**src/rtl/mux_scan_pkg.sv**
```systemverilog
// Shared types and default sizing for the mux scan sequencer.
package mux_scan_pkg;

    typedef enum logic {
        ST_IDLE  = 1'b0,
        ST_SHIFT = 1'b1
    } scan_state_e;

    localparam int DEF_WIDTH = 16;
    localparam int DEF_SEL_W = 4;

endpackage

```
**src/rtl/scan_sel_counter.sv**
```systemverilog
// Loadable up/down select counter; terminal count marks the final scan position.
module scan_sel_counter #(
    parameter int WIDTH = 16,
    parameter int SEL_W = 4
) (
    input  logic             clk,
    input  logic             rst_n,
    input  logic             load_i,
    input  logic             load_max_i,
    input  logic             en_i,
    input  logic             up_i,
    output logic [SEL_W-1:0] cnt_o,
    output logic             tc_o
);

    localparam logic [SEL_W-1:0] CNT_MAX = SEL_W'(WIDTH - 1);

    logic [SEL_W-1:0] cnt_q;
    logic [SEL_W-1:0] cnt_d;

    always_comb begin
        cnt_d = cnt_q;
        if (load_i) begin
            cnt_d = load_max_i ? CNT_MAX : '0;
        end else if (en_i) begin
            cnt_d = up_i ? (cnt_q + 1'b1) : (cnt_q - 1'b1);
        end
    end

    always_ff @(posedge clk or negedge rst_n) begin
        if (!rst_n) begin
            cnt_q <= '0;
        end else begin
            cnt_q <= cnt_d;
        end
    end

    // Terminal position depends on scan direction; enable is never raised past it.
    assign tc_o  = up_i ? (cnt_q == CNT_MAX) : (cnt_q == '0);
    assign cnt_o = cnt_q;

endmodule

```
**src/rtl/mux_scan_sequencer.sv**
```systemverilog
// Parallel-to-serial sequencer driving an external 16:1 mux with valid/ready/last framing.
module mux_scan_sequencer
    import mux_scan_pkg::*;
#(
    parameter int WIDTH = DEF_WIDTH,
    parameter int SEL_W = DEF_SEL_W
) (
    input  logic             clk,
    input  logic             rst_n,
    input  logic             in_valid,
    output logic             in_ready,
    input  logic [WIDTH-1:0] in_data,
    input  logic             in_lsb_first,
    output logic [WIDTH-1:0] data_inputs,
    output logic [SEL_W-1:0] select_lines,
    input  logic             mux_output,
    output logic             out_valid,
    output logic             out_bit,
    output logic             out_last,
    input  logic             out_ready,
    output logic             busy
);

    scan_state_e      state_q;
    logic [WIDTH-1:0] data_q;
    logic             lsb_first_q;

    logic             tc;
    logic             shifting;
    logic             load;
    logic             beat;
    logic             last_beat;

    assign shifting  = (state_q == ST_SHIFT);
    assign last_beat = shifting && tc && out_ready;
    assign in_ready  = !shifting || last_beat;
    assign load      = in_valid && in_ready;
    assign beat      = shifting && out_ready && !tc;

    always_ff @(posedge clk or negedge rst_n) begin
        if (!rst_n) begin
            state_q     <= ST_IDLE;
            data_q      <= '0;
            lsb_first_q <= 1'b0;
        end else begin
            case (state_q)
                ST_IDLE: begin
                    if (load) begin
                        state_q     <= ST_SHIFT;
                        data_q      <= in_data;
                        lsb_first_q <= in_lsb_first;
                    end
                end
                ST_SHIFT: begin
                    // A word offered on the last beat loads immediately, with no bubble.
                    if (load) begin
                        data_q      <= in_data;
                        lsb_first_q <= in_lsb_first;
                    end else if (last_beat) begin
                        state_q <= ST_IDLE;
                    end
                end
                default: state_q <= ST_IDLE;
            endcase
        end
    end

    scan_sel_counter #(
        .WIDTH (WIDTH),
        .SEL_W (SEL_W)
    ) u_sel_counter (
        .clk        (clk),
        .rst_n      (rst_n),
        .load_i     (load),
        .load_max_i (!in_lsb_first),
        .en_i       (beat),
        .up_i       (lsb_first_q),
        .cnt_o      (select_lines),
        .tc_o       (tc)
    );

    assign data_inputs = data_q;
    assign out_valid   = shifting;
    assign busy        = shifting;
    assign out_last    = shifting && tc;
    assign out_bit     = mux_output;

endmodule

```
**config.mk**
```make
export PLATFORM = ihp-sg13g2
export DESIGN_NAME = mux_scan_sequencer
export DESIGN_NICKNAME = d
export VERILOG_FILES = /design/src/rtl/mux_scan_pkg.sv /design/src/rtl/scan_sel_counter.sv /design/src/rtl/mux_scan_sequencer.sv
export SDC_FILE = /design/constraint.sdc
export NUM_CORES = 1
export LEC_CHECK = 0
export BUFFER_PORTS_ARGS = -buffer_cell sg13g2_buf_2
export CAP_MARGIN = 10
export CORE_MARGIN = 20
export CORE_UTILIZATION = 40
export DETAILED_ROUTE_END_ITERATION = 12
export PLACE_DENSITY = 0.71
export SYNTH_ARGS = -nofsm -noshare
export SYNTH_HDL_FRONTEND = slang
export SYNTH_SLANG_ARGS = --single-unit
export TNS_END_PERCENT = 30
```
**constraint.sdc**
```tcl
create_clock -name clk -period 1.87 [get_ports clk]
set_clock_uncertainty 0.15 [all_clocks]
set_input_delay 0.187 -clock clk [delete_from_list [all_inputs] [get_ports clk]]
set_output_delay 0.187 -clock clk [all_outputs]
set_load 0.1 [all_outputs]
```
==> flow_summary.json, run 1 <==
{
  "totalWireLength_mm": 4.09,
  "syn_inst": 88,
  "coreArea_um2": 4470,
  "drv_fanout": 0,
  "grt_max_degree": 9,
  "crit_cells": 4,
  "n_antenna_cell": 0,
  "grt-ovfl-total": 0,
  "cts_resized": 0,
  "reg2reg_depth": 5,
  "syn_area_per_cell_um2": 22.2,
  "synth_top_cell_by_area": "dfrbpq_1",
  "synth_warnings": 1,
  "ant_nets": 0,
  "drv_cap": 0,
  "peakVddDrop_mv": 5.56,
  "dp_hpwl_mm": 3.30,
  "min_path_type": "in2async",
  "setup_tns_ns": 0,
  "final_nets": 165,
  "cp_slowest_stage_delay_ns": 0.27,
  "path_max_fanout": 8,
  "holdWs_ns": 0.0281,
  "cts_tree": "built",
  "area_growth_pct": 23.4,
  "taps": 0,
  "hold_violations": 0,
  "cts_buffers": 5,
  "synth_area_um2": 1950,
  "end_kind": "primary output",
  "cts.sinks": 22,
  "synth_cell_type_count": 26,
  "routabilityCongestion": 0.535,
  "slew_viol_final": 0,
  "relSlewSlack_pct": 91.0,
  "grt_pass1_vias": 896,
  "wl_metal4_um": 62,
  "io-pin-count": 47,
  "ys_ff_latch": 22,
  "worst-path-buf-inv": 1,
  "avgViaCountPerCell": 6.01,
  "worst_slew_pin_slew_ns": 0.227,
  "setup_viol_count_final": 0,
  "cp-startpoint": "u_sel_counter.cnt_o[1]",
  "clock_latency_ns": 0.19,
  "drive_above_1_share_pct": 42.0,
  "crit_chain": "and4_2, mux2_2, a21o_1, buf_2",
  "rsz0062_at_grt": "false",
  "crit_family": "flip-flops",
  "start_util_pct": 43.6,
  "grt_pass1_wl_mm": 6.07,
  "die_w_um": 110,
  "fin_crit_sh_pct": 82.9,
  "die_h_um": 110,
  "root_buffer": "buf_4",
  "wl_per_cell_um": 28.6,
  "synth_top_area_share_pct": 55.3,
  "fin_crit_ns": 1.55,
  "wl_metal2_mm": 2.38,
  "synth.net_count": 110,
  "leakagePower_nw": 146,
  "post-cts-setup-buffer-count": 0,
  "arrival_ns": 1.21,
  "rows": 17,
  "antenna_found_initial": 0,
  "port_buffers": 44,
  "cpMaxStageDelayCell": "dfrbpq_1",
  "power_w": 0.00253,
  "status": "completed",
  "dr.pass1.iters": 4,
  "die_area_um2": 12100,
  "final_cell_mix": "buf_2 (44), dfrbpq_1 (22), mux2_1 (10)",
  "routed-wl-metal3_mm": 1.65,
  "startpoint_type": "flip-flop",
  "ctsHoldBuffers": 0,
  "r2r_end": "data_inputs[0]",
  "layout_commonest_cell": "buf_2",
  "route.detailed.drc": 0,
  "fmax_mhz": 645,
  "r2r_start": "u_sel_counter.cnt_o[1]",
  "ctsLongestPathBuffers": 2,
  "seq_area_frac_synth_pct": 55.3,
  "final_util_pct": 53.8,
  "dr_total_vias": 860,
  "synth_area_leaders": "dfrbpq_1 (55%), mux2_1 (9.3%), mux2_2 (8.2%)",
  "r2r_slack_ns": 0.43,
  "crit_type": "reg2out",
  "cts_max_level": 2,
  "endpoint": "in_ready",
  "power_density_nw_per_um2": 1050,
  "place_ws_ns": 0.431,
  "drtIter0Drc": 65,
  "cts.clk_slew.worst_paths_ns": 0.04,
  "fin_ws_ns": 0.319,
  "grt_util_all_layers_pct": 4.65,
  "worstPathRequired_ns": 1.53
}
[synth_stat cells (all sizes together)]
| library cell | number |
|---|---|
| nand3b | 1 |
| xnor2 | 2 |
| a21o | 1 |
| nand3 | 5 |
| o21ai | 4 |
| nor4 | 1 |
| xor2 | 1 |
| buf | 5 |
| inv | 4 |
| dfrbpq | 22 |
| and3 | 3 |
| nand2 | 4 |
| a221oi | 2 |
| nor2 | 2 |
| and2 | 2 |
| a21oi | 1 |
| nand4 | 5 |
| mux2 | 18 |
| nand2b | 1 |
| nor3 | 1 |
| or2 | 2 |
| and4 | 1 |
[metrics by stage]
| step | instance area (um2) | std cells |
|---|---|---|
| after floorplan | 1950 | 88 |
| after global placement | 2320 | 136 |
| after detailed placement | 2320 | 136 |
| after CTS | 2410 | 143 |
| after global routing | 2410 | 143 |
| final | 2410 | 143 |
[worst min path at each step]
| stage | start | endpoint | slack, ns | depth (start not counted) |
|---|---|---|---|---|
| 2_1_floorplan | in_lsb_first | u_sel_counter.cnt_o[2] | 0.12 | 1 |
| 3_3_place_gp | data_inputs[6] | data_inputs[6] | 0.16 | 1 |
| 3_5_place_dp | data_inputs[6] | data_inputs[6] | 0.16 | 1 |
| 4_1_cts | rst_n | data_inputs[10] | 0.03 | 1 |
| 5_1_grt | rst_n | data_inputs[10] | 0.02 | 1 |
| 6_report | rst_n | data_inputs[10] | 0.03 | 1 |
[state kept, by name, indices dropped and copies added, names as in the netlist]
name                 flops
busy                     1
lsb_first_q              1
u_sel_counter.cnt_o      4
data_inputs             16
[layout make-up]
class	instances	area, um2
clock buffer	5	72.6
timing repair buffer	53	464
multi-input combinational	57	760
fill	243	2060
clock inverter	2	10.9
sequential	22	1080
inverter	4	21.8
[layer usage]
layer	track usage [%]	vias up	part of all wire, %
Metal5	0	-	0
Metal4	0	0	1.5
Metal3	6.35	16	40
Metal2	13.2	402	58
Metal1	-	442	-
[where the power goes]
part           switching (W)  internal, W
combinational       0.000953     0.000339
sequential          0.000101     0.000937
clock               0.000103     0.000102
total                0.00116      0.00138
[cell families after synthesis]
family / after synthesis / share of synthesized area, %
AOI/OAI and AO/OA: 8 / 4.47
and+or+nand+nor: 28 / 14.8
muxes: 18 / 17.5
xor gates and xnor gates: 3 / 2.23
buffers and inverters: 9 / 5.77
DFF: 22 / 55.3
[worst register-to-register path: cells and delay by family, from the launching register on]
family / cells / stage delay [ns]
buffers and inverters: 1 / 0.17
muxes: 1 / 0.17
and+or+nand+nor: 3 / 0.58
DFF: 1 / 0.27
(Power assumes the default switching activity.)
==> run 2, diff against run 1 <==
- clock period: 1.87 -> 1.6 ns (I/O delays scaled with it)
==> run 2 against run 1 <==
Flip-flop and latch count stayed put; power is 18% higher; combinational power is 19% higher; global-route usage is 0.21 points higher; wire length is 0.32% higher; clock power is 19% higher; register-to-register slack worse by 0.20 ns; count of clock-buffer cells in the layout is 1 higher; sequential power is 17% higher; largest cell class unchanged; highest routed layer unchanged.
==> flow_summary.json, run 2 (synthesized netlist as in run 1, its figures left out) <==
{
  "cts_max_level": 2,
  "rows": 17,
  "crit_chain": "and4_2, mux2_2, a21o_1, buf_2",
  "p_sw_w": 0.00136,
  "cts_resized": 0,
  "cp_slowest_stage_delay_ns": 0.23,
  "final_util_pct": 54.2,
  "clock_latency_ns": 0.19,
  "port_buffers": 44,
  "io-pin-count": 47,
  "dr_total_vias": 836,
  "final_nets": 164,
  "place_inst": 134,
  "swShare_pct": 45.5,
  "worst-path-buf-inv": 1,
  "r2r_end": "data_inputs[3]",
  "power_density_nw_per_um2": 1230,
  "fin_crit_ns": 1.47,
  "avgViaCountPerCell": 5.85,
  "cts_tree": "built",
  "fin_area_um2": 2420,
  "r2r_start": "u_sel_counter.cnt_o[1]",
  "grt_pass1_wl_mm": 6.31,
  "startpoint_type": "flip-flop",
  "fin_ws_ns": 0.132,
  "status": "completed",
  "dp_hpwl_mm": 3.32,
  "path_max_fanout": 8,
  "grt_util_all_layers_pct": 4.86,
  "clkPwrFrac_pct": 8.1,
  "min_path_type": "in2reg",
  "leakagePower_nw": 144,
  "setup_viol_count_final": 0,
  "end_kind": "primary output",
  "intPower_w": 0.00163,
  "taps": 0,
  "drive_above_1_share_pct": 44.8,
  "fmax_mhz": 681,
  "die_h_um": 110,
  "routabilityCongestion": 0.516,
  "totalWireLength_mm": 4.10,
  "largest_reg_flops": 16,
  "layout_commonest_cell": "buf_2",
  "ant_nets": 0,
  "hold_violations": 0,
  "die_w_um": 110,
  "worstPathRequired_ns": 1.29,
  "arrival_ns": 1.16,
  "reg2reg_depth": 5,
  "area_growth_pct": 24.3,
  "post-cts-setup-buffer-count": 0,
  "antenna_found_initial": 0,
  "crit_type": "reg2out",
  "cts_buffers": 5,
  "min_from": "in_data[9]",
  "whs_endpoint": "data_inputs[9]",
  "drtIter0Drc": 73,
  "dr.pass1.iters": 4,
  "cts.clk_slew.worst_paths_ns": 0.04,
  "setup_tns_ns": 0,
  "die_area_um2": 12100,
  "hold_path_depth": 2,
  "grt_max_degree": 9,
  "drv_cap": 0,
  "grt_pass1_vias": 901,
  "power_frac_seq_pct": 40.7,
  "peakVddDrop_mv": 8.05,
  "route.detailed.drc": 0,
  "rsz0062_at_grt": "false",
  "ctsLongestPathBuffers": 2,
  "slew_viol_final": 0,
  "crit_family": "flip-flops",
  "worst_slew_pin_slew_ns": 0.228,
  "relSlewSlack_pct": 90.9,
  "start_util_pct": 43.6,
  "root_buffer": "buf_4",
  "fin_crit_sh_pct": 91.8,
  "ctsHoldBuffers": 1,
  "place_ws_ns": 0.221,
  "coreArea_um2": 4470,
  "final_cell_mix": "buf_2 (45), dfrbpq_1 (19), mux2_1 (10)",
  "n_antenna_cell": 0,
  "grt-ovfl-total": 0,
  "wl_per_cell_um": 28.7,
  "r2r_slack_ns": 0.23,
  "cpMaxStageDelayCell": "dfrbpq_2",
  "layout.cells.non_filler": 143,
  "placed_area_um2": 2320,
  "cts.sinks": 22,
  "drv_fanout": 0,
  "pwr-share-comb_pct": 51.2
}
-- run 2: cell count changes in the layout (fill, tap and decap cells not counted), sizes merged --
cell         previous run  this run
buf                    58        57
dlygate4sd3             0         1
-- run 2: how the worst max path moves through the flow --
stage	start	depth (start not counted)	slack (ns)	endpoint
2_1_floorplan	u_sel_counter.cnt_o[3]	4	0.03	busy
6_report	u_sel_counter.cnt_o[1]	4	0.13	in_ready
4_1_cts	lsb_first_q	4	0.12	in_ready
3_3_place_gp	lsb_first_q	5	0.28	data_inputs[1]
3_5_place_dp	lsb_first_q	5	0.22	data_inputs[4]
5_1_grt	lsb_first_q	4	0.06	in_ready
-- run 2: layer usage --
| layer | routed length (um) | track usage, % | up-vias |
|---|---|---|---|
| Metal5 | 0 | 0 | - |
| Metal4 | 34 | 0 | 0 |
| Metal3 | 1560 | 6.26 | 6 |
| Metal2 | 2510 | 14.3 | 388 |
| Metal1 | - | - | 442 |
-- run 2: power by group through the flow --
stage	clock [W]	sequential, W	combinational (W)
after floorplan	0	0.00204	0.000422
after global placement	0	0.00122	0.00152
final	0.000243	0.00122	0.00153
after global routing	0.000270	0.00124	0.00159
after CTS	0.000254	0.00122	0.00154
after detailed placement	0	0.00123	0.00153
-- run 2: through the flow --
step                hold slack [ns]  power, W
global route                0.00422   0.00310
floorplan                    0.0907   0.00246
global placement              0.159   0.00273
detailed placement            0.160   0.00276
CTS                         0.00733   0.00301
finish                       0.0147   0.00299
-- run 2: final cells by class --
cell class	count	area (um2)
Inverter	4	21.8
Timing Repair Buffer	52	468
Clock buffer	6	79.8
Sequential cell	22	1080
Clock inverter	2	10.9
Fill cell	241	2050
Multi-Input combinational cell	57	760
-- run 2: worst register-to-register path, stage delays in order, from the launching register on --
cell	delay (ns)
dfrbpq_2	0.23
and4_2	0.23
nand4_1	0.12
and3_1	0.18
buf_1	0.18
mux2_1	0.16
==> run 3, diff against run 2 <==
- PLACE_DENSITY: 0.71 -> 0.77
==> run 3 against run 2 <==
Final cell count up 2.8%; sequential share of layout area fell by 1.1 points; critical endpoint unchanged; maximum frequency decreased by 0.95%; first-iteration DRC count grew 55%; register-to-register slack got worse by 0.05 ns; die area did not move; critical path depth unchanged; power hardly changed; largest cell class unchanged; critical path type unchanged; hold slack got worse by 0.0046 ns.
==> flow_summary.json, run 3 (synthesized netlist as in run 1, its figures left out) <==
{
  "status": "completed",
  "hold_path_depth": 2,
  "die_w_um": 110,
  "min_from": "in_lsb_first",
  "fin_area_um2": 2490,
  "root_buffer": "buf_4",
  "port_buffers": 44,
  "layout_commonest_cell": "buf_2",
  "antenna_found_initial": 0,
  "arrival_ns": 1.17,
  "whs_endpoint": "u_sel_counter.cnt_o[2]",
  "totalWireLength_mm": 4.07,
  "pwr-share-comb_pct": 50.9,
  "taps": 0,
  "fmax_mhz": 675,
  "routed-wl-metal3_mm": 1.41,
  "power_w": 0.00299,
  "cts_tree": "built",
  "final_nets": 168,
  "area_growth_pct": 27.5,
  "grt_pass1_vias": 838,
  "wl_metal2_mm": 2.59,
  "die_h_um": 110,
  "leakagePower_nw": 141,
  "start_util_pct": 43.6,
  "grt_max_degree": 9,
  "power_density_nw_per_um2": 1200,
  "power_frac_seq_pct": 40.8,
  "largest_reg_flops": 16,
  "reg2reg_depth": 5,
  "dr_total_vias": 811,
  "rsz0062_at_grt": "false",
  "routabilityCongestion": 0.500,
  "path_max_fanout": 6,
  "clkPwrFrac_pct": 8.3,
  "p_sw_w": 0.00136,
  "io-pin-count": 47,
  "avgViaCountPerCell": 5.52,
  "grt_util_all_layers_pct": 4.73,
  "final_util_pct": 55.6,
  "grt_pass1_wl_mm": 6.06,
  "fin_crit_ns": 1.48,
  "clock_latency_ns": 0.19,
  "cts_buffers": 5,
  "intPower_w": 0.00163,
  "worst_slew_pin_slew_ns": 0.227,
  "peakVddDrop_mv": 4.14,
  "hold_violations": 0,
  "wl_metal4_um": 71,
  "fillers": 243,
  "r2r_slack_ns": 0.18,
  "route.detailed.drc": 0,
  "post-cts-setup-buffer-count": 0,
  "min_path_type": "in2reg",
  "n_antenna_cell": 0,
  "die_area_um2": 12100,
  "end_kind": "primary output",
  "wl_per_cell_um": 27.7,
  "setup_viol_count_final": 0,
  "drv_cap": 0,
  "cts.clk_slew.worst_paths_ns": 0.05,
  "swShare_pct": 45.4,
  "worstPathRequired_ns": 1.29,
  "cts_max_level": 2,
  "setup_tns_ns": 0,
  "drtIter0Drc": 113,
  "crit_type": "reg2out",
  "relSlewSlack_pct": 90.9,
  "coreArea_um2": 4470,
  "r2r_end": "data_inputs[11]",
  "dp_hpwl_mm": 3.28,
  "r2r_start": "lsb_first_q",
  "startpoint_type": "flip-flop",
  "cts.sinks": 22,
  "rows": 17,
  "ant_nets": 0,
  "ctsLongestPathBuffers": 2,
  "grt-ovfl-total": 0,
  "drive_above_1_share_pct": 42.9,
  "placed_area_um2": 2320,
  "slew_viol_final": 0,
  "dr.pass1.iters": 4,
  "final_cell_mix": "buf_2 (44), dfrbpq_1 (19), mux2_1 (10)",
  "fin_crit_sh_pct": 92.7,
  "drv_fanout": 0
}
run 3: changes by cell type in the layout (fill, tap and decap cells not counted), sizes merged:
cell | before | now
dlygate4sd3 | 1 | 5
run 3: final cells by class:
class	instances	area, um2	share of cell area (%)
inverters	4	21.8	0.875
clock inverters	2	10.9	0.438
repair buffers	56	532	21.4
flip-flops and latches	22	1080	43.5
multi-input cells	57	760	30.6
clock buffers	6	79.8	3.21
run 3: worst max-delay path by stage:
stage / endpoint / start / slack, ns / depth (start not counted)
floorplan: busy / u_sel_counter.cnt_o[3] / 0.03 / 4
finish: in_ready / lsb_first_q / 0.12 / 4
global route: in_ready / lsb_first_q / 0.03 / 4
detailed placement: data_inputs[0] / lsb_first_q / 0.19 / 5
CTS: in_ready / lsb_first_q / 0.11 / 4
global placement: data_inputs[13] / u_sel_counter.cnt_o[1] / 0.24 / 5
run 3: through the flow:
stage,hold slack [ns],setup slack [ns],instances
final,0.0101,0.117,147
after global routing,0.00391,0.0323,147
after CTS,0.000358,0.109,143
after detailed placement,0.162,0.194,134
after global placement,0.159,0.241,134
after floorplan,0.0907,0.0346,88
run 3: worst max-delay path, stage by stage, from the launching register on:
cell and delay (ns):
dfrbpq_1 0.24, nor4_2 0.21, mux2_2 0.19, a21o_1 0.13
buf_2 0.22
run 3: power groups by stage:
stage	Combinational, W	Sequential (W)	Clock, W
6_report	0.00152	0.00122	0.000248
3_3_place_gp	0.00151	0.00122	0
2_1_floorplan	0.000422	0.00204	0
5_1_grt	0.00158	0.00124	0.000280
4_1_cts	0.00153	0.00122	0.000258
3_5_place_dp	0.00153	0.00123	0
run 3: timing repair:
item | 4_1_cts | 5_1_grt
hold buffers | 1 | 4
gates resized for setup | 0 | 0
hold endpoints to repair | 1 | 4
run 3: layer usage:
layer / share of wire (%) / track usage (%) / up-vias
Metal1: - / - / 449
Metal2: 64 / 14.1 / 352
Metal3: 35 / 5.88 / 10
Metal4: 1.7 / 0 / 0
Metal5: 0 / 0 / -
